This run uses the ASAP7 PDK with modified .lib files. The gates' delay, capacitance and power values were changed, so the results differ from those of the original ASAP7. The other PDK files (.lef, .gds, wire RC) are unchanged.

--- config.mk ---
export PLATFORM = asap7
export DESIGN_NAME = line_fetch_engine_flat
export DESIGN_NICKNAME = d
export VERILOG_FILES = /design/src/rtl/cache_pkg.sv /design/src/rtl/line_fetch_engine_if.sv /design/src/rtl/line_fetch_engine.sv /design/src/flat_wrapper.sv
export SDC_FILE = /design/constraint.sdc
export NUM_CORES = 1
export LEC_CHECK = 0
export ABC_AREA = 1
export BUFFER_PORTS_ARGS = -buffer_cell BUFx4_ASAP7_75t_R
export CORE_ASPECT_RATIO = 0.9
export CORE_UTILIZATION = 35
export CORNER = WC
export CTS_BUF_LIST = BUFx4_ASAP7_75t_R BUFx8_ASAP7_75t_R BUFx16f_ASAP7_75t_R
export DETAILED_ROUTE_END_ITERATION = 8
export PLACE_DENSITY = 0.86
export SETUP_SLACK_MARGIN = 40.0
export SYNTH_ARGS = -nofsm -noshare
export SYNTH_HDL_FRONTEND = slang
export SYNTH_SLANG_ARGS = --single-unit
export WC_NLDM_LIB_FILES = /design/modified/asap7sc7p5t_AO_RVT_SS_nldm_211120.lib /design/modified/asap7sc7p5t_INVBUF_RVT_SS_nldm_220122.lib /design/modified/asap7sc7p5t_OA_RVT_SS_nldm_211120.lib /design/modified/asap7sc7p5t_SIMPLE_RVT_SS_nldm_211120.lib /design/modified/asap7sc7p5t_SEQ_RVT_SS_nldm_220123.lib
--- constraint.sdc ---
# times in ps, capacitances in fF
create_clock -name clk -period 240 [get_ports clk]
set_input_delay 48 -clock clk [delete_from_list [all_inputs] [get_ports clk]]
set_output_delay 48 -clock clk [all_outputs]
set_load 1 [all_outputs]
--- src/rtl/cache_pkg.sv ---
// cache_pkg: shared types and constants for the line fetch engine.
// Holds the fetch command encoding, the line fetch FSM state type and the
// cache data-memory read priority used by the victim read.
// Build option: LINE_FETCH_WB_EN adds the writeback (WB_*) states.
package cache_pkg;
  typedef enum logic [1:0] {
    FETCH_ONLY = 2'b01,
    WB_FETCH   = 2'b10
  } fetch_cmd_t;
  typedef enum logic [2:0] {
    IDLE,
`ifdef LINE_FETCH_WB_EN
    WB_RD,
    WB_WAIT,
    WB_SEND,
`endif
    FILL_REQ,
    FILL_DATA,
    DONE
  } line_fetch_state_t;
  localparam logic [1:0] MEM_PRI_FETCH = 2'b10;
endpackage

--- src/rtl/line_fetch_engine_if.sv ---
// line_fetch_engine_if: bus bundle of the line fetch engine.
// Groups the fetch command handshake, the cache data-memory read and write
// ports and the external read/write burst signals.
// Modports: slave = the engine, master = the surrounding controller/memories.
interface line_fetch_engine_if #(
  parameter int addr_width = 32,
  parameter int list_depth = 4,
  parameter int data_width = 32,
  parameter int list_width = 32
);
  localparam int TW = $clog2(list_depth);
  localparam int CW = $clog2(list_width);
  logic                  fetch_req;
  logic [1:0]            fetch_cmd;
  logic [TW-1:0]         fetch_tag;
  logic [addr_width-1:0] fetch_addr;
  logic [addr_width-1:0] fetch_addr_pre;
  logic                  fetch_gnt;
  logic                  fetch_done;
  logic [TW+CW-1:0]      mem_raddr;
  logic                  mem_ren;
  logic [1:0]            mem_rpri;
  logic                  mem_rready;
  logic [data_width-1:0] mem_rdata;
  logic                  mem_rdata_valid;
  logic [TW+CW-1:0]      mem_waddr;
  logic                  mem_wen;
  logic [data_width-1:0] mem_wdata;
  logic                  mem_wready;
  logic                  ext_rd_req;
  logic [addr_width-1:0] ext_rd_addr;
  logic                  ext_rd_gnt;
  logic [data_width-1:0] ext_rd_data;
  logic                  ext_rd_data_valid;
  logic                  ext_rd_ready;
  logic                  ext_wr_valid;
  logic                  ext_wr_ready;
  logic [addr_width-1:0] ext_wr_addr;
  logic [data_width-1:0] ext_wr_data;
  logic                  ext_wr_last;
  modport slave (
    input  fetch_req, fetch_cmd, fetch_tag, fetch_addr, fetch_addr_pre,
    input  mem_rready, mem_rdata, mem_rdata_valid, mem_wready,
    input  ext_rd_gnt, ext_rd_data, ext_rd_data_valid, ext_wr_ready,
    output fetch_gnt, fetch_done, mem_raddr, mem_ren, mem_rpri,
    output mem_waddr, mem_wen, mem_wdata,
    output ext_rd_req, ext_rd_addr, ext_rd_ready,
    output ext_wr_valid, ext_wr_addr, ext_wr_data, ext_wr_last
  );
  modport master (
    output fetch_req, fetch_cmd, fetch_tag, fetch_addr, fetch_addr_pre,
    output mem_rready, mem_rdata, mem_rdata_valid, mem_wready,
    output ext_rd_gnt, ext_rd_data, ext_rd_data_valid, ext_wr_ready,
    input  fetch_gnt, fetch_done, mem_raddr, mem_ren, mem_rpri,
    input  mem_waddr, mem_wen, mem_wdata,
    input  ext_rd_req, ext_rd_addr, ext_rd_ready,
    input  ext_wr_valid, ext_wr_addr, ext_wr_data, ext_wr_last
  );
endinterface

--- src/rtl/line_fetch_engine.sv ---
// line_fetch_engine: line fill / dirty-victim writeback engine.
// Ports: clk; rst_n (synchronous, active-low); bus (line_fetch_engine_if.slave)
//   carrying the fetch command handshake, cache data-memory read/write ports
//   and external read/write bursts.
// Build option: LINE_FETCH_WB_EN includes the victim writeback path; when it is
//   undefined every command is fill-only and the read-port and external write
//   outputs are tied to 0.
module line_fetch_engine
  import cache_pkg::*;
#(
  parameter int addr_width = 32,
  parameter int list_depth = 4,
  parameter int data_width = 32,
  parameter int list_width = 32
) (
  input logic                clk,
  input logic                rst_n,
  line_fetch_engine_if.slave bus
);
  localparam int TW = $clog2(list_depth);
  localparam int CW = $clog2(list_width);
  line_fetch_state_t     r_state;
  logic [TW-1:0]         r_tag;
  logic [addr_width-1:0] r_addr;
  logic [CW-1:0]         r_cnt;
  logic                  w_last;
  logic                  w_fill;
`ifdef LINE_FETCH_WB_EN
  logic [addr_width-1:0] r_addr_pre;
  logic [data_width-1:0] r_wb_data;
  logic                  w_rd;
  logic                  w_send;
`endif
  assign w_last = r_cnt == CW'(list_width - 1);
  always_ff @(posedge clk)
    if (!rst_n) begin
      r_state <= IDLE;
      r_tag   <= '0;
      r_addr  <= '0;
      r_cnt   <= '0;
`ifdef LINE_FETCH_WB_EN
      r_addr_pre <= '0;
      r_wb_data  <= '0;
`endif
    end else
      case (r_state)
        IDLE:
          if (bus.fetch_req) begin
            r_tag  <= bus.fetch_tag;
            r_addr <= bus.fetch_addr;
            r_cnt  <= '0;
`ifdef LINE_FETCH_WB_EN
            r_addr_pre <= bus.fetch_addr_pre;
            r_state    <= bus.fetch_cmd == WB_FETCH ? WB_RD : FILL_REQ;
`else
            r_state <= FILL_REQ;
`endif
          end
`ifdef LINE_FETCH_WB_EN
        WB_RD: if (bus.mem_rready) r_state <= WB_WAIT;
        WB_WAIT:
          if (bus.mem_rdata_valid) begin
            r_wb_data <= bus.mem_rdata;
            r_state   <= WB_SEND;
          end
        WB_SEND:
          if (bus.ext_wr_ready) begin
            r_cnt   <= w_last ? '0 : r_cnt + 1'b1;
            r_state <= w_last ? FILL_REQ : WB_RD;
          end
`endif
        FILL_REQ:
          if (bus.ext_rd_gnt) begin
            r_cnt   <= '0;
            r_state <= FILL_DATA;
          end
        FILL_DATA:
          if (bus.ext_rd_data_valid && bus.mem_wready) begin
            r_cnt   <= w_last ? '0 : r_cnt + 1'b1;
            r_state <= w_last ? DONE : FILL_DATA;
          end
        DONE:    r_state <= IDLE;
        default: r_state <= IDLE;
      endcase
  // Every output is qualified by rst_n so the block is silent while held in reset.
  assign w_fill           = rst_n && r_state == FILL_DATA;
  assign bus.fetch_gnt    = rst_n && r_state == IDLE;
  assign bus.fetch_done   = rst_n && r_state == DONE;
  assign bus.ext_rd_req   = rst_n && r_state == FILL_REQ;
  assign bus.ext_rd_addr  = rst_n && r_state == FILL_REQ ? r_addr : '0;
  // A beat is only taken when the cache can absorb it in the same cycle.
  assign bus.ext_rd_ready = w_fill && bus.mem_wready;
  assign bus.mem_wen      = w_fill && bus.ext_rd_data_valid;
  assign bus.mem_wdata    = w_fill ? bus.ext_rd_data : '0;
  assign bus.mem_waddr    = w_fill ? {r_tag, r_cnt} : '0;
`ifdef LINE_FETCH_WB_EN
  assign w_rd             = rst_n && r_state == WB_RD;
  assign w_send           = rst_n && r_state == WB_SEND;
  assign bus.mem_ren      = w_rd;
  assign bus.mem_raddr    = w_rd ? {r_tag, r_cnt} : '0;
  assign bus.mem_rpri     = w_rd ? MEM_PRI_FETCH : 2'b00;
  assign bus.ext_wr_valid = w_send;
  assign bus.ext_wr_addr  = w_send ? r_addr_pre : '0;
  assign bus.ext_wr_data  = w_send ? r_wb_data : '0;
  assign bus.ext_wr_last  = w_send && w_last;
`else
  assign bus.mem_ren      = 1'b0;
  assign bus.mem_raddr    = '0;
  assign bus.mem_rpri     = 2'b00;
  assign bus.ext_wr_valid = 1'b0;
  assign bus.ext_wr_addr  = '0;
  assign bus.ext_wr_data  = '0;
  assign bus.ext_wr_last  = 1'b0;
`endif
endmodule

--- src/flat_wrapper.sv ---
// flat-port wrapper written by rule: the top's interface ports become plain ports
module line_fetch_engine_flat import cache_pkg::*;
#(
  parameter int addr_width = 32,
  parameter int list_depth = 4,
  parameter int data_width = 32,
  parameter int list_width = 32
)
  (clk, rst_n, bus_fetch_req, bus_fetch_cmd, bus_fetch_tag, bus_fetch_addr, bus_fetch_addr_pre, bus_mem_rready, bus_mem_rdata, bus_mem_rdata_valid, bus_mem_wready, bus_ext_rd_gnt, bus_ext_rd_data, bus_ext_rd_data_valid, bus_ext_wr_ready, bus_fetch_gnt, bus_fetch_done, bus_mem_raddr, bus_mem_ren, bus_mem_rpri, bus_mem_waddr, bus_mem_wen, bus_mem_wdata, bus_ext_rd_req, bus_ext_rd_addr, bus_ext_rd_ready, bus_ext_wr_valid, bus_ext_wr_addr, bus_ext_wr_data, bus_ext_wr_last);
  line_fetch_engine_if #(.addr_width(addr_width), .list_depth(list_depth), .data_width(data_width), .list_width(list_width)) bus_i ();
  input logic clk;
  input logic rst_n;
  input wire logic [$bits(bus_i.fetch_req)-1:0] bus_fetch_req;
  input wire logic [$bits(bus_i.fetch_cmd)-1:0] bus_fetch_cmd;
  input wire logic [$bits(bus_i.fetch_tag)-1:0] bus_fetch_tag;
  input wire logic [$bits(bus_i.fetch_addr)-1:0] bus_fetch_addr;
  input wire logic [$bits(bus_i.fetch_addr_pre)-1:0] bus_fetch_addr_pre;
  input wire logic [$bits(bus_i.mem_rready)-1:0] bus_mem_rready;
  input wire logic [$bits(bus_i.mem_rdata)-1:0] bus_mem_rdata;
  input wire logic [$bits(bus_i.mem_rdata_valid)-1:0] bus_mem_rdata_valid;
  input wire logic [$bits(bus_i.mem_wready)-1:0] bus_mem_wready;
  input wire logic [$bits(bus_i.ext_rd_gnt)-1:0] bus_ext_rd_gnt;
  input wire logic [$bits(bus_i.ext_rd_data)-1:0] bus_ext_rd_data;
  input wire logic [$bits(bus_i.ext_rd_data_valid)-1:0] bus_ext_rd_data_valid;
  input wire logic [$bits(bus_i.ext_wr_ready)-1:0] bus_ext_wr_ready;
  output wire logic [$bits(bus_i.fetch_gnt)-1:0] bus_fetch_gnt;
  output wire logic [$bits(bus_i.fetch_done)-1:0] bus_fetch_done;
  output wire logic [$bits(bus_i.mem_raddr)-1:0] bus_mem_raddr;
  output wire logic [$bits(bus_i.mem_ren)-1:0] bus_mem_ren;
  output wire logic [$bits(bus_i.mem_rpri)-1:0] bus_mem_rpri;
  output wire logic [$bits(bus_i.mem_waddr)-1:0] bus_mem_waddr;
  output wire logic [$bits(bus_i.mem_wen)-1:0] bus_mem_wen;
  output wire logic [$bits(bus_i.mem_wdata)-1:0] bus_mem_wdata;
  output wire logic [$bits(bus_i.ext_rd_req)-1:0] bus_ext_rd_req;
  output wire logic [$bits(bus_i.ext_rd_addr)-1:0] bus_ext_rd_addr;
  output wire logic [$bits(bus_i.ext_rd_ready)-1:0] bus_ext_rd_ready;
  output wire logic [$bits(bus_i.ext_wr_valid)-1:0] bus_ext_wr_valid;
  output wire logic [$bits(bus_i.ext_wr_addr)-1:0] bus_ext_wr_addr;
  output wire logic [$bits(bus_i.ext_wr_data)-1:0] bus_ext_wr_data;
  output wire logic [$bits(bus_i.ext_wr_last)-1:0] bus_ext_wr_last;
  assign bus_i.fetch_req = bus_fetch_req;
  assign bus_i.fetch_cmd = bus_fetch_cmd;
  assign bus_i.fetch_tag = bus_fetch_tag;
  assign bus_i.fetch_addr = bus_fetch_addr;
  assign bus_i.fetch_addr_pre = bus_fetch_addr_pre;
  assign bus_i.mem_rready = bus_mem_rready;
  assign bus_i.mem_rdata = bus_mem_rdata;
  assign bus_i.mem_rdata_valid = bus_mem_rdata_valid;
  assign bus_i.mem_wready = bus_mem_wready;
  assign bus_i.ext_rd_gnt = bus_ext_rd_gnt;
  assign bus_i.ext_rd_data = bus_ext_rd_data;
  assign bus_i.ext_rd_data_valid = bus_ext_rd_data_valid;
  assign bus_i.ext_wr_ready = bus_ext_wr_ready;
  assign bus_fetch_gnt = bus_i.fetch_gnt;
  assign bus_fetch_done = bus_i.fetch_done;
  assign bus_mem_raddr = bus_i.mem_raddr;
  assign bus_mem_ren = bus_i.mem_ren;
  assign bus_mem_rpri = bus_i.mem_rpri;
  assign bus_mem_waddr = bus_i.mem_waddr;
  assign bus_mem_wen = bus_i.mem_wen;
  assign bus_mem_wdata = bus_i.mem_wdata;
  assign bus_ext_rd_req = bus_i.ext_rd_req;
  assign bus_ext_rd_addr = bus_i.ext_rd_addr;
  assign bus_ext_rd_ready = bus_i.ext_rd_ready;
  assign bus_ext_wr_valid = bus_i.ext_wr_valid;
  assign bus_ext_wr_addr = bus_i.ext_wr_addr;
  assign bus_ext_wr_data = bus_i.ext_wr_data;
  assign bus_ext_wr_last = bus_i.ext_wr_last;
  line_fetch_engine #(.addr_width(addr_width), .list_depth(list_depth), .data_width(data_width), .list_width(list_width)) u_core (.clk(clk), .rst_n(rst_n), .bus(bus_i));
endmodule
--- asap7_excerpts/config.mk ---
# From asap7/config.mk (excerpt)
# The design's config.mk overrides what is set with ?=.
export DONT_USE_CELLS          = *x1p*_ASAP7* *xp*_ASAP7*
export DONT_USE_CELLS          += SDF* ICG*
export MIN_ROUTING_LAYER       ?= M2
export MIN_CLK_ROUTING_LAYER   ?= M4
export MAX_ROUTING_LAYER       ?= M7
--- asap7_excerpts/tech.lef ---
# From asap7/lef/asap7_tech_1x_201209.lef (excerpt)
LAYER M2
  TYPE ROUTING ;
  DIRECTION HORIZONTAL ;
  WIDTH 0.018 ;
  PITCH 0.045 0.036 ;
END M2
LAYER M3
  TYPE ROUTING ;
  DIRECTION VERTICAL ;
  PITCH 0.036 ;
  WIDTH 0.018 ;
END M3
LAYER M4
  TYPE ROUTING ;
  DIRECTION HORIZONTAL ;
  PITCH 0.048 ;
  WIDTH 0.024 ;
END M4
LAYER M5
  TYPE ROUTING ;
  DIRECTION VERTICAL ;
  PITCH 0.048 ;
  WIDTH 0.024 ;
END M5
LAYER M6
  TYPE ROUTING ;
  DIRECTION HORIZONTAL ;
  PITCH 0.064 ;
  WIDTH 0.032 ;
END M6
LAYER M7
  TYPE ROUTING ;
  DIRECTION VERTICAL ;
  PITCH 0.064 ;
  WIDTH 0.032 ;
  TYPE ROUTING ;
  DIRECTION VERTICAL ;
END M7
# From asap7/lef/asap7sc7p5t_28_R_1x_220121a.lef (excerpt)
SITE asap7sc7p5t
  CLASS CORE ;
  SIZE 0.054 BY 0.270 ;
END asap7sc7p5t
--- asap7_excerpts/setRC.tcl ---
# From asap7/setRC.tcl (excerpt)
# Resistance in kohm and capacitance in fF, per um of wire. Final timing uses extracted values instead.
set_layer_rc -layer M2 -resistance 4.62311E-02 -capacitance 1.84542E-01
set_layer_rc -layer M3 -resistance 3.63251E-02 -capacitance 1.53955E-01
set_layer_rc -layer M4 -resistance 2.03083E-02 -capacitance 1.89434E-01
set_layer_rc -layer M5 -resistance 1.93005E-02 -capacitance 1.71593E-01
set_layer_rc -layer M6 -resistance 1.18619E-02 -capacitance 1.76146E-01
set_layer_rc -layer M7 -resistance 1.25311E-02 -capacitance 1.47030E-01
set_wire_rc -signal -resistance 3.23151E-02 -capacitance 1.73323E-01
set_wire_rc -clock -resistance 5.13971E-02 -capacitance 1.44549E-01
--- asap7_excerpts/modified/cells.lib ---
/* modified .lib (not the original values) */
/* Excerpt of the modified library that the flow read. Cells: for some kinds of gate, the type with
   the most instances after synthesis (run 1). Some cells of the worst setup path after layout (run
   1) are included. Some of that path's arcs have their delay table, with only the index points near
   the path's slews and loads. The other tables are samples, cut to their first index points. All
   files have the units and conditions of the first. Other cells, attributes and tables are omitted.
   */
/* /design/modified/asap7sc7p5t_AO_RVT_SS_nldm_211120.lib (modified) */
library (asap7sc7p5t_AO_RVT_SS_nldm_211120) {
  delay_model : table_lookup;
  capacitive_load_unit (1,ff);
  leakage_power_unit : "1pW";
  time_unit : "1ps";
  voltage_unit : "1V";
  nom_voltage : 0.63;
  lu_table_template (delay_template_7x7_x1) {
    variable_1 : input_net_transition;
    variable_2 : total_output_net_capacitance;
  }
  cell (AOI21x1_ASAP7_75t_R) {
    area : 0.11664;
    leakage_power () {
      value : 1085.26;
    }
    pin (Y) {
      direction : output;
      function : "(!A1 * !B) + (!A2 * !B)";
      max_capacitance : 23.04;
      timing () {
        related_pin : "A1";
        timing_sense : negative_unate;
        timing_type : combinational;
        cell_rise (delay_template_7x7_x1) {
          index_1 ("5, 10");
          index_2 ("0.36, 0.72, 1.44");
          values ( \
            "7.58803, 9.1367, 12.1186", \
            "8.33704, 9.89699, 12.922" \
          );
        }
      }
    }
    pin (A1) {
      direction : input;
      capacitance : 0.782382;
    }
    pin (A2) {
      direction : input;
      capacitance : 0.672868;
    }
    pin (B) {
      direction : input;
      capacitance : 0.810426;
    }
  }
}
/* /design/modified/asap7sc7p5t_INVBUF_RVT_SS_nldm_220122.lib (modified) */
library (asap7sc7p5t_INVBUF_RVT_SS_nldm_211120) {
  lu_table_template (delay_template_7x7_x1) {
    variable_1 : input_net_transition;
    variable_2 : total_output_net_capacitance;
  }
  power_lut_template (power_template_7x7_x1) {
    variable_1 : input_transition_time;
    variable_2 : total_output_net_capacitance;
  }
  cell (BUFx2_ASAP7_75t_R) {
    area : 0.0729;
    leakage_power () {
      value : 1301.27;
    }
    pin (Y) {
      direction : output;
      function : "A";
      max_capacitance : 92.16;
      internal_power () {
        related_pin : "A";
        rise_power (power_template_7x7_x1) {
          index_1 ("5, 10");
          index_2 ("1.44, 2.88");
          values ( \
            "0.0972231, 0.101651", \
            "0.0958791, 0.100159" \
          );
        }
      }
    }
    pin (A) {
      direction : input;
      capacitance : 0.481175;
    }
  }
  cell (BUFx3_ASAP7_75t_R) {
    area : 0.08748;
    pin (Y) {
      direction : output;
      function : "A";
      max_capacitance : 92.16;
      timing () {
        related_pin : "A";
        timing_sense : positive_unate;
        timing_type : combinational;
        cell_fall (delay_template_7x7_x1) {
          index_1 ("20, 40, 80");
          index_2 ("1.44, 2.88");
          values ( \
            "19.2553, 21.4248", \
            "23.7051, 25.8581", \
            "30.4857, 32.8452" \
          );
        }
      }
    }
    pin (A) {
      direction : input;
      capacitance : 0.558322;
    }
  }
  cell (BUFx4f_ASAP7_75t_R) {
    area : 0.11664;
    pin (Y) {
      direction : output;
      function : "A";
      max_capacitance : 184.32;
      timing () {
        related_pin : "A";
        timing_sense : positive_unate;
        timing_type : combinational;
        cell_rise (delay_template_7x7_x1) {
          index_1 ("5, 10");
          index_2 ("2.88, 5.76, 11.52");
          values ( \
            "14.8685, 18.2291, 24.4175", \
            "15.9855, 19.3471, 25.5344" \
          );
        }
      }
    }
    pin (A) {
      direction : input;
      capacitance : 0.901181;
    }
  }
  cell (INVx1_ASAP7_75t_R) {
    area : 0.04374;
    leakage_power () {
      value : 558.655;
    }
    pin (Y) {
      direction : output;
      function : "!A";
      max_capacitance : 46.08;
    }
    pin (A) {
      direction : input;
      capacitance : 0.405136;
    }
  }
  cell (INVx5_ASAP7_75t_R) {
    area : 0.10206;
    pin (Y) {
      direction : output;
      function : "!A";
      max_capacitance : 184.32;
      timing () {
        related_pin : "A";
        timing_sense : negative_unate;
        timing_type : combinational;
        cell_rise (delay_template_7x7_x1) {
          index_1 ("10, 20, 40");
          index_2 ("2.88, 5.76, 11.52");
          values ( \
            "8.4647, 11.6037, 17.7714", \
            "11.0361, 14.5352, 20.6769", \
            "14.5968, 19.5015, 26.8772" \
          );
        }
      }
    }
    pin (A) {
      direction : input;
      capacitance : 1.88845;
    }
  }
}
/* /design/modified/asap7sc7p5t_OA_RVT_SS_nldm_211120.lib (modified) */
library (asap7sc7p5t_OA_RVT_SS_nldm_211120) {
  lu_table_template (delay_template_7x7_x1) {
    variable_1 : input_net_transition;
    variable_2 : total_output_net_capacitance;
  }
  power_lut_template (power_template_7x7_x1) {
    variable_1 : input_transition_time;
    variable_2 : total_output_net_capacitance;
  }
  cell (OA21x2_ASAP7_75t_R) {
    area : 0.10206;
    leakage_power () {
      value : 1572.28;
    }
    pin (Y) {
      direction : output;
      function : "(A1 * B) + (A2 * B)";
      max_capacitance : 92.16;
      timing () {
        related_pin : "A1";
        timing_sense : positive_unate;
        timing_type : combinational;
        cell_rise (delay_template_7x7_x1) {
          index_1 ("5, 10, 20");
          index_2 ("1.44, 2.88");
          values ( \
            "26.5736, 31.6796", \
            "27.921, 33.034", \
            "30.959, 36.0476" \
          );
        }
      }
      internal_power () {
        related_pin : "B";
        when : "(!A1 * A2)";
        rise_power (power_template_7x7_x1) {
          index_1 ("5, 10, 20");
          index_2 ("1.44, 2.88");
          values ( \
            "0.0784628, 0.0819096", \
            "0.077365, 0.0806903", \
            "0.0755108, 0.0785221" \
          );
        }
      }
    }
    pin (A1) {
      direction : input;
      capacitance : 0.441184;
    }
    pin (A2) {
      direction : input;
      capacitance : 0.466915;
    }
    pin (B) {
      direction : input;
      capacitance : 0.457183;
    }
  }
}
/* /design/modified/asap7sc7p5t_SIMPLE_RVT_SS_nldm_211120.lib (modified) */
library (asap7sc7p5t_SIMPLE_RVT_SS_nldm_211120) {
  lu_table_template (delay_template_7x7_x1) {
    variable_1 : input_net_transition;
    variable_2 : total_output_net_capacitance;
  }
  cell (AND2x4_ASAP7_75t_R) {
    area : 0.1458;
    pin (Y) {
      direction : output;
      function : "(A * B)";
      max_capacitance : 184.32;
      timing () {
        related_pin : "B";
        timing_sense : positive_unate;
        timing_type : combinational;
        cell_rise (delay_template_7x7_x1) {
          index_1 ("10, 20, 40");
          index_2 ("2.88, 5.76, 11.52");
          values ( \
            "15.3203, 18.3561, 23.7348", \
            "17.1222, 20.1482, 25.5318", \
            "20.449, 23.4691, 28.8473" \
          );
        }
      }
    }
    pin (A) {
      direction : input;
      capacitance : 0.86706;
    }
    pin (B) {
      direction : input;
      capacitance : 0.832534;
    }
  }
  cell (AND3x1_ASAP7_75t_R) {
    area : 0.08748;
    leakage_power () {
      value : 1206.24;
    }
    pin (Y) {
      direction : output;
      function : "(A * B * C)";
      max_capacitance : 46.08;
    }
    pin (A) {
      direction : input;
      capacitance : 0.499288;
    }
    pin (B) {
      direction : input;
      capacitance : 0.465131;
    }
    pin (C) {
      direction : input;
      capacitance : 0.464412;
    }
  }
  cell (AND3x4_ASAP7_75t_R) {
    area : 0.20412;
    pin (Y) {
      direction : output;
      function : "(A * B * C)";
      max_capacitance : 184.32;
      timing () {
        related_pin : "B";
        timing_sense : positive_unate;
        timing_type : combinational;
        cell_rise (delay_template_7x7_x1) {
          index_1 ("5, 10, 20");
          index_2 ("2.88, 5.76, 11.52");
          values ( \
            "20.9776, 24.5237, 30.4657", \
            "21.8743, 25.4118, 31.3527", \
            "23.3802, 26.9227, 32.8615" \
          );
        }
      }
    }
    pin (A) {
      direction : input;
      capacitance : 0.845982;
    }
    pin (B) {
      direction : input;
      capacitance : 0.807752;
    }
    pin (C) {
      direction : input;
      capacitance : 0.836746;
    }
  }
  cell (NAND2x1_ASAP7_75t_R) {
    area : 0.08748;
    leakage_power () {
      value : 418.159;
    }
    pin (Y) {
      direction : output;
      function : "(!A) + (!B)";
      max_capacitance : 46.08;
      timing () {
        related_pin : "A";
        timing_sense : negative_unate;
        timing_type : combinational;
        cell_rise (delay_template_7x7_x1) {
          index_1 ("5, 10, 20");
          index_2 ("0.72, 1.44");
          values ( \
            "14.3414, 18.8888", \
            "15.9167, 20.5032", \
            "19.3061, 23.8648" \
          );
        }
      }
    }
    pin (A) {
      direction : input;
      capacitance : 0.739919;
    }
    pin (B) {
      direction : input;
      capacitance : 0.739555;
    }
  }
  cell (NOR2x1_ASAP7_75t_R) {
    area : 0.08748;
    leakage_power () {
      value : 1014.4;
    }
    pin (Y) {
      direction : output;
      function : "(!A * !B)";
      max_capacitance : 46.08;
      timing () {
        related_pin : "A";
        timing_sense : negative_unate;
        timing_type : combinational;
        cell_rise (delay_template_7x7_x1) {
          index_1 ("5, 10");
          index_2 ("0.72, 1.44, 2.88");
          values ( \
            "7.66959, 10.2271, 15.2864", \
            "8.56724, 11.1438, 16.2238" \
          );
        }
      }
    }
    pin (A) {
      direction : input;
      capacitance : 0.940205;
    }
    pin (B) {
      direction : input;
      capacitance : 0.955654;
    }
  }
  cell (TIELOx1_ASAP7_75t_R) {
    area : 0.04374;
    leakage_power () {
      value : 1.57306;
    }
    pin (L) {
      direction : output;
      function : "0";
    }
  }
}
/* /design/modified/asap7sc7p5t_SEQ_RVT_SS_nldm_220123.lib (modified) */
library (asap7sc7p5t_SEQ_RVT_SS_nldm_220123) {
  lu_table_template (delay_template_7x7) {
    variable_1 : input_net_transition;
    variable_2 : total_output_net_capacitance;
  }
  power_lut_template (passive_power_template_7x1) {
    variable_1 : input_transition_time;
  }
  cell (DFFHQNx1_ASAP7_75t_R) {
    area : 0.2916;
    leakage_power () {
      value : 2738.97;
    }
    pin (QN) {
      direction : output;
      function : "IQN";
      max_capacitance : 46.08;
      timing () {
        related_pin : "CLK";
        timing_sense : non_unate;
        timing_type : rising_edge;
        cell_fall (delay_template_7x7) {
          index_1 ("10, 20, 40");
          index_2 ("0.72, 1.44, 2.88");
          values ( \
            "69.3411, 77.4789, 90.3081", \
            "72.8875, 81.0253, 93.8452", \
            "79.5825, 87.7164, 100.539" \
          );
        }
      }
    }
    pin (CLK) {
      direction : input;
      capacitance : 0.30818;
      internal_power () {
        when : "(!D * !QN)";
        fall_power (passive_power_template_7x1) {
          index_1 ("5, 10, 20");
          values ( \
            "0.410685, 0.408771, 0.405043" \
          );
        }
      }
    }
    pin (D) {
      direction : input;
      capacitance : 0.362061;
    }
    ff (IQN,IQNN) {
      clocked_on : "CLK";
      next_state : "!D";
    }
  }
}
The following results are with the modified .lib, not the original.
* Cells and area after synthesis (run 1), for the excerpt's cell types
** Instances and area
- BUFx2 :: count 92, area 6.707 µm²
- OA21x2 :: count 68, area 6.940 µm²
- AND3x1 :: count 47, area 4.112 µm²
- INVx1 :: count 46, area 2.012 µm²
- DFFHQNx1 :: count 41, area 11.956 µm²
- NOR2x1 :: count 12, area 1.050 µm²
- AOI21x1 :: count 10, area 1.166 µm²
- BUFx3 :: count 4, area 0.350 µm²
- NAND2x1 :: count 3, area 0.262 µm²
- AND3x4 :: count 2, area 0.408 µm²
- INVx5 :: count 1, area 0.102 µm²
- TIELOx1 :: count 1, area 0.044 µm²
- types not in the excerpt (10) :: count 53, area 6.080 µm²
- all cells :: count 380, area 41.188 µm²

* Slew, load and delay along the final worst setup path (run 1)
Extracted parasitics: loads include the wires, and delays are computed at the effective capacitance, not at the whole load.
** Launch
- Path type :: register to output
- Clock arrival at the launching flip-flop :: 47.5 ps
** Arcs
- DFFHQNx1 :: timing arc CLK -> QN, edge in and out rise -> fall, wire delay to the input 0.0 ps, input transition 19.3 ps, load 0.75 fF, arc delay 73.0 ps, output arrival 120.5 ps
- BUFx3 :: timing arc A -> Y, edge in and out fall -> fall, wire delay to the input 0.1 ps, input transition 29.8 ps, load 2.87 fF, arc delay 23.4 ps, output arrival 144.0 ps
- INVx5 :: timing arc A -> Y, edge in and out fall -> rise, wire delay to the input 0.4 ps, input transition 11.4 ps, load 3.90 fF, arc delay 9.7 ps, output arrival 154.0 ps
- AND3x4 :: timing arc B -> Y, edge in and out rise -> rise, wire delay to the input 0.7 ps, input transition 12.8 ps, load 10.92 fF, arc delay 30.4 ps, output arrival 185.1 ps
- BUFx6f :: timing arc A -> Y, edge in and out rise -> rise, wire delay to the input 1.9 ps, input transition 29.4 ps, load 5.82 fF, arc delay 20.8 ps, output arrival 207.8 ps
- AND2x4 :: timing arc B -> Y, edge in and out rise -> rise, wire delay to the input 1.0 ps, input transition 13.7 ps, load 1.21 fF, arc delay 14.2 ps, output arrival 223.0 ps
- BUFx4f :: timing arc A -> Y, edge in and out rise -> rise, wire delay to the input 0.2 ps, input transition 6.7 ps, load 1.33 fF, arc delay 13.4 ps, output arrival 236.6 ps
** End of the path
- Arrival :: 236.7 ps
- Data required time :: 192.0 ps
- Setup slack :: -44.7 ps

The following results are with the modified .lib, not the original.
==> results of run 1 <==
==> registers in the layout (all words and copies together), names as in the netlist <==
register and count:
u_core.r_addr 32, u_core.r_cnt 5, u_core.r_state 2, u_core.r_tag 2
==> per-stage QoR <==
step	util [%]	instances
after floorplan	-	455
after global placement	49.53	596
after detailed placement	49.53	596
after CTS	53.67	617
after global routing	58.78	631
final	58.78	631
==> timing repair <==
| action | in CTS | in global routing |
|---|---|---|
| gates resized for setup | 110 | 112 |
| gates cloned | 4 | 5 |
| setup buffers | 9 | 9 |
| endpoints found under the setup margin | 117 | 117 |
| pin swaps | 6 | 7 |
==> power by group <==
part	switching, W	internal [W]	leakage, nW	total (W)
registers	0.00000966	0.000216	98.8	0.000226
clock network	0.0000416	0.0000263	7.95	0.0000679
logic	0.000241	0.000264	831	0.000505
total	0.000292	0.000506	938	0.000799
==> cell usage in the layout, fill, tap and decap left out, drive strengths merged, types with 2 or more instances in the layout <==
master and n:
DFFHQN 41, TIELO 76, AND2 35, NOR3 2
AND3 50, NOR2 16, NAND2 4, OA21 68
BUF 200, AO31 2, INV 51, AOI21 10
==> kinds of logic after synthesis <==
family,count (synthesis),share of synthesized area [%]
AOI/OAI and AO/OA,81,21.24
and+or+nand+nor,107,24.39
DFF,41,29.03
other,1,0.1062
buffers and inverters,150,25.24
==> cell type report <==
type,count,share of cell area (%)
repair buffers,194,37.61
multi-input cells,189,31.75
flip-flops and latches,41,17.87
tie cells,76,4.968
inverters,49,3.487
well taps,74,3.225
clock buffers,6,0.9152
clock inverters,2,0.1743
==> per-layer routing <==
| metal | wire, um | vias up |
|---|---|---|
| M7 | 0 | - |
| M6 | 0 | 0 |
| M5 | 67 | 0 |
| M4 | 180 | 89 |
| M3 | 504 | 305 |
| M2 | 419 | 1766 |
| M1 | - | 1402 |
==> path summary, 6_finish.rpt <==
| path | endpoint | slack (ps) |
|---|---|---|
| worst max-delay path | bus_ext_rd_addr[21] | -45 |
| worst min register to register | u_core.r_cnt[1] | 86 |
| worst min-delay path | u_core.r_addr[8] | 30 |
| worst max register to register | u_core.r_addr[25] | -18 |
==> summary.md, run 1 <==
| Metric | Value |
|---|---|
| Final period demand of the worst path | `284.7 ps` |
| CP peak stage delay | `roughly 73 ps` |
| Synth area leader | `DFFHQNx1` |
| Area growth from synthesis to layout | `62.44%` |
| Crit path depth | `6` |
| Pins over their slew limit | `0` |
| Top-count cell post-synth | `BUFx2` |
| Height of the die | `12.29 um` |
| Clock sink count | `41` |
| Gr busiest metal | `M2` |
| Crit. End Element | `primary output` |
| GRT Resource Usage Total | `7.755%` |
| Clock tree buffer depth | `2` |
| Cell area after synthesis | `41.19 um2` |
| Crit-path leading delay family | `flip-flops` |
| Setup-failing EPs final | `roughly 120` |
| CP max stage cell | `DFFHQNx1` |
| Max Cap Viol | `0` |
| Post-Syn Instances | `380` |
| TritonRoute pass-1 iters | `4` |
| M3 Use GR | `14.20%` |
| Dpl cell area | `56.38 um2` |
| Synth top area share | `roughly 29%` |
| Most area-consuming cells after synthesis | `DFFHQNx1 (29%), OA21x2 (17%), BUFx2 (16%), AND3x1 (10%), AND2x2 (7.4%)` |
| Peak VDD IR | `~2.8 mV` |
| Initial core utilization | `36.19%` |
| H-tree depth | `2` |
| Hold-fix buffers at CTS | `0` |
| Outcome | `finished with violations` |
| Remaining antenna violation count | `0` |
| Skew final | `between 1.5 and 2 ps` |
| Worst reg2reg path depth | `9` |
| Min-delay src | `bus_fetch_addr[8]` |
| Post-DP HPWL | `853.2 um` |
| Post-synth top cells | `BUFx2 (92), OA21x2 (68), AND3x1 (47), INVx1 (46), DFFHQNx1 (41)` |
| Area of the multi-input gates | `about 21 um2` |
| Fin area | `66.91 um2` |
| CTS tree | `done` |
| Place WS | `between 3 and 4 ps` |
| WP data required | `192 ps` |
| Setup TNS | `-3586 ps` |
| Core area | `113.8 um2` |
| # rows | `37` |
| Setup crit start | `u_core.r_state[0]` |
| Failing checks | `negative setup slack` |
| Worst Path Max Fanout | `6` |
| Ant. Diodes | `0` |
| Pwr/cell area | `11,940 mW/mm2` |
| Critical path launch point type | `register` |
| Hold Path Class | `in2reg` |
| Routability-driven placement congestion ratio | `about 0.59` |
| Initial detailed-routing violation count | `34` |
| Pin count of the biggest net entering global routing | `41` |
| GR Util M2 | `15.50%` |
| Setup WS post-layout | `-44.74 ps` |
| Flop and latch count out of synthesis | `between 40 and 50` |
| Die width | `13.43 um` |
| Worst EP arrival | `between 200 and 250 ps` |
| Final Hold Vio Count | `0` |
| Crit path cell chain | `BUFx3 -> INVx5 -> AND3x4 -> BUFx6f -> AND2x4 -> BUFx4f` |
| Measured slew at the worst slew-check pin | `93.49 ps` |
| Classification of the worst setup path | `reg2out` |
| Share of layout cells above drive strength 1 | `57.99%` |
| Hold_ws | `~30 ps` |
| Tot Pwr | `0.0007989 W` |
| Die footprint | `about 170 um2` |
| Worst relative slew slack | `70.79%` |
| RSZ-0062 raised after global routing | `true` |
| Num CTS Buffers | `5` |
| Detailed-route wire length | `1172 um` |
| Port Buffers | `147` |
| Drt via density | `~5.6` |
| Skew-Pair Late Insertion Delay | `about 48 ps` |
| Vias | `3,562` |
| Primary FF master, synth | `DFFHQNx1` |
| Max Clk Rate | `3.512 GHz` |
| First-pass GRT wire length | `1660 um` |
| Clk root buf | `BUFx4` |
| M4 Usage GRT | `5.995%` |
| Period utilization | `118.6%` |
| Sequential Area | `11.96 um2` |
| Yosys warnings | `1` |
| I/O pins | `293` |
| Register area share after synthesis | `29.03%` |
| Filler cell count | `around 550` |
| Hold Path Depth | `2` |
| Vias in the first global route | `3,528` |
| Asr flop ratio synth | `0%` |
| Leakage | `937.8 nW` |
| Reg2reg start | `u_core.r_state[0]` |
| Detailed-route DRC error count | `0` |
| Wire length per cell after detailed routing | `1.857 um` |
| Clock transition at path regs | `21 ps` |
| Buf/Inv on CP | `4` |
| Total gr overflow | `0` |
| Syn_area_per_cell | `0.1084 um2` |
| Synth cell types | `22` |
| Layout net count | `between 600 and 700` |
(Power assumes the default switching activity.)
==> run 2: changes to the inputs <==
Clock period 240 ps to 280 ps, I/O delays scaled along.
The following results are with the modified .lib, not the original.
==> summary.md, run 2 (synthesis results as in run 1) <==
| Metric | Value |
|---|---|
| Outcome | `finished with violations` |
| Failing checks | `negative setup slack` |
| Worst reg2reg path depth | `11 (+2)` |
| Clk root buf | `BUFx4` |
| Area of the multi-input gates | `20.00 um2 (-5.8%)` |
| Worst R2R End | `u_core.r_cnt[1]` |
| Detailed-route wire length | `1140 um (-2.7%)` |
| # rows | `37 (unchanged)` |
| Fin area | `60.84 um2 (-9.1%)` |
| Max Cap Viol | `0 (unchanged)` |
| CP max stage cell | `DFFHQNx1` |
| Reg2reg start | `u_core.r_state[0]` |
| Max FFs per register | `32 (unchanged)` |
| Hold Path End | `u_core.r_addr[9]` |
| Initial core utilization | `36.19% (unchanged)` |
| Detailed-route DRC error count | `0 (unchanged)` |
| Peak VDD IR | `3.255 mV (+14%)` |
| Most flop-heavy register | `u_core.r_addr` |
| Pwr/cell area | `9967 mW/mm2 (-17%)` |
| Classification of the worst setup path | `reg2out` |
| Hold-fix buffers at CTS | `0 (unchanged)` |
| Port Buffers | `147 (unchanged)` |
| WP data required | `224 ps (+32 ps)` |
| Setup WS post-layout | `-16.68 ps (+28.05 ps)` |
| Clock transition at path regs | `22 ps (about the same)` |
| Height of the die | `12.29 um (unchanged)` |
| Ant. Diodes | `0 (unchanged)` |
| Vias | `3,502 (-1.7%)` |
| Filler cell count | `593 (+7.6%)` |
| Min-delay src | `bus_fetch_addr[9]` |
| Pins over their slew limit | `0 (unchanged)` |
| Reg2reg setup slack | `3 ps (+21 ps)` |
| TritonRoute pass-1 iters | `2 (-2)` |
| Crit. End Element | `primary output` |
| Share of layout cells above drive strength 1 | `56.90% (-1.1 points)` |
| Die footprint | `165.1 um2 (unchanged)` |
| Dpl cell area | `54.25 um2 (-3.8%)` |
| GRT Resource Usage Total | `7.808% (+0.053 points)` |
| Remaining antenna violation count | `0 (unchanged)` |
| Drt via density | `5.741 (+1.7%)` |
| Commonest non-fill, non-tap cell in the layout | `BUFx4` |
| Routability-driven placement congestion ratio | `0.5941 (-0.13%)` |
| Clock sink count | `41 (unchanged)` |
| H-tree depth | `2 (unchanged)` |
| Max Clk Rate | `3.371 GHz` |
| Hold Path Depth | `2 (unchanged)` |
| Clock tree buffer depth | `2 (unchanged)` |
| Largest regs | `u_core.r_addr x32, u_core.r_cnt x5` |
| Final period demand of the worst path | `between 200 and 300 ps` |
| Die width | `13.43 um (unchanged)` |
| Place WS | `9.734 ps (+6.117 ps)` |
| Skew-Pair Late Insertion Delay | `48 ps (about the same)` |
| Final Hold Vio Count | `0 (unchanged)` |
| Core area | `113.8 um2 (unchanged)` |
| Worst relative slew slack | `67.73% (-3.1 points)` |
| Critical path launch point type | `register` |
| Pin count of the biggest net entering global routing | `46 (+12%)` |
| Most frequent cells in the layout | `BUFx4 (108), TIELOx1 (76), OA21x2 (68)` |
| Skew final | `2.376 ps (+0.3974 ps)` |
| CTS tree | `done` |
| Setup TNS | `-879.3 ps (+2707 ps)` |
| Hold Path Class | `in2reg` |
| Total gr overflow | `0 (unchanged)` |
| Vias in the first global route | `3,433 (-2.7%)` |
| CP peak stage delay | `92 ps (+19 ps)` |
| RSZ-0062 raised after global routing | `true` |
| Leakage | `780.6 nW (-17%)` |
| Post-DP HPWL | `838.7 um (-1.7%)` |
| Setup-failing EPs final | `74 (-37%)` |
| Wire length per cell after detailed routing | `1.869 um (+0.62%)` |
| Worst Path Max Fanout | `32 (+26)` |
| Crit path cell chain | `INVx5 -> NOR2x2 -> BUFx12f -> AND3x1 -> BUFx4` |
| Sequential Area | `11.96 um2 (unchanged)` |
| Area growth from synthesis to layout | `47.72%` |
| Measured slew at the worst slew-check pin | `103.3 ps (+9.779 ps)` |
| I/O pins | `293 (unchanged)` |
| Setup crit start | `u_core.r_state[0]` |
| First-pass GRT wire length | `1665 um (+0.30%)` |
| Num CTS Buffers | `5 (unchanged)` |
| Layout net count | `676 (-3.0%)` |
| Worst EP arrival | `241 ps (+4 ps)` |
| Initial detailed-routing violation count | `30 (-12%)` |
| Period utilization | `106.0%` |
-- run 2: power breakdown --
| group | switching, W | internal [W] | total [W] |
|---|---|---|---|
| clock | 0.0000379 | 0.0000199 | 0.0000578 |
| sequential | 0.00000932 | 0.000185 | 0.000195 |
| combinational | 0.000182 | 0.000171 | 0.000354 |
-- run 2: routing by layer --
| metal | vias to the layer above | GRT usage (%) | wire length (um) |
|---|---|---|---|
| M1 | 1360 | - | - |
| M2 | 1747 | 16.00 | 420 |
| M3 | 306 | 14.27 | 464 |
| M4 | 89 | 5.607 | 180 |
| M5 | 0 | 2.751 | 74 |
| M6 | 0 | 0 | 0 |
| M7 | - | 0 | 0 |
-- run 2: stage by stage --
step	util (%)	instances	hold slack, ps	total power (W)
floorplan	-	455	63.60	0.0004252
global placement	47.66	583	84.82	0.0004589
detailed placement	47.66	583	85.91	0.0004635
CTS	51.84	604	36.95	0.0005789
global route	53.45	610	34.99	0.0006321
finish	53.45	610	36.99	0.0006064
-- run 2: worst max-delay path: cells and delay by family, from the launching register on --
family | cells | cell delay [ps]
buffers and inverters | 3 | 60
AND/OR/NAND/NOR | 2 | 36
flip-flops | 1 | 92
-- run 2: cell type report --
| type | instances | area share [%] |
|---|---|---|
| repair buffers | 171 | 32.95 |
| multi-input cells | 189 | 32.88 |
| flip-flops and latches | 41 | 19.65 |
| tie cells | 76 | 5.464 |
| inverters | 49 | 3.954 |
| well taps | 74 | 3.547 |
| clock buffers | 5 | 0.8387 |
| repair inverters | 2 | 0.3834 |
| clock inverters | 3 | 0.3355 |
-- run 2: what timing repair did --
action	4_1_cts	5_1_grt
pin swaps	62	21
setup buffers	11	4
resized for setup	91	40
endpoints found under the setup margin	113	117
gates cloned	2	2
-- run 2: how the worst max path moves through the flow --
stage,end,slack (ps),depth (start not counted)
5_1_grt,bus_ext_rd_addr[5],-24,5
3_5_place_dp,u_core.r_addr[14],10,3
6_report,bus_mem_wdata[26],-17,5
2_1_floorplan,bus_ext_rd_addr[10],39,6
4_1_cts,bus_ext_rd_addr[5],-16,5
3_3_place_gp,u_core.r_addr[7],12,3
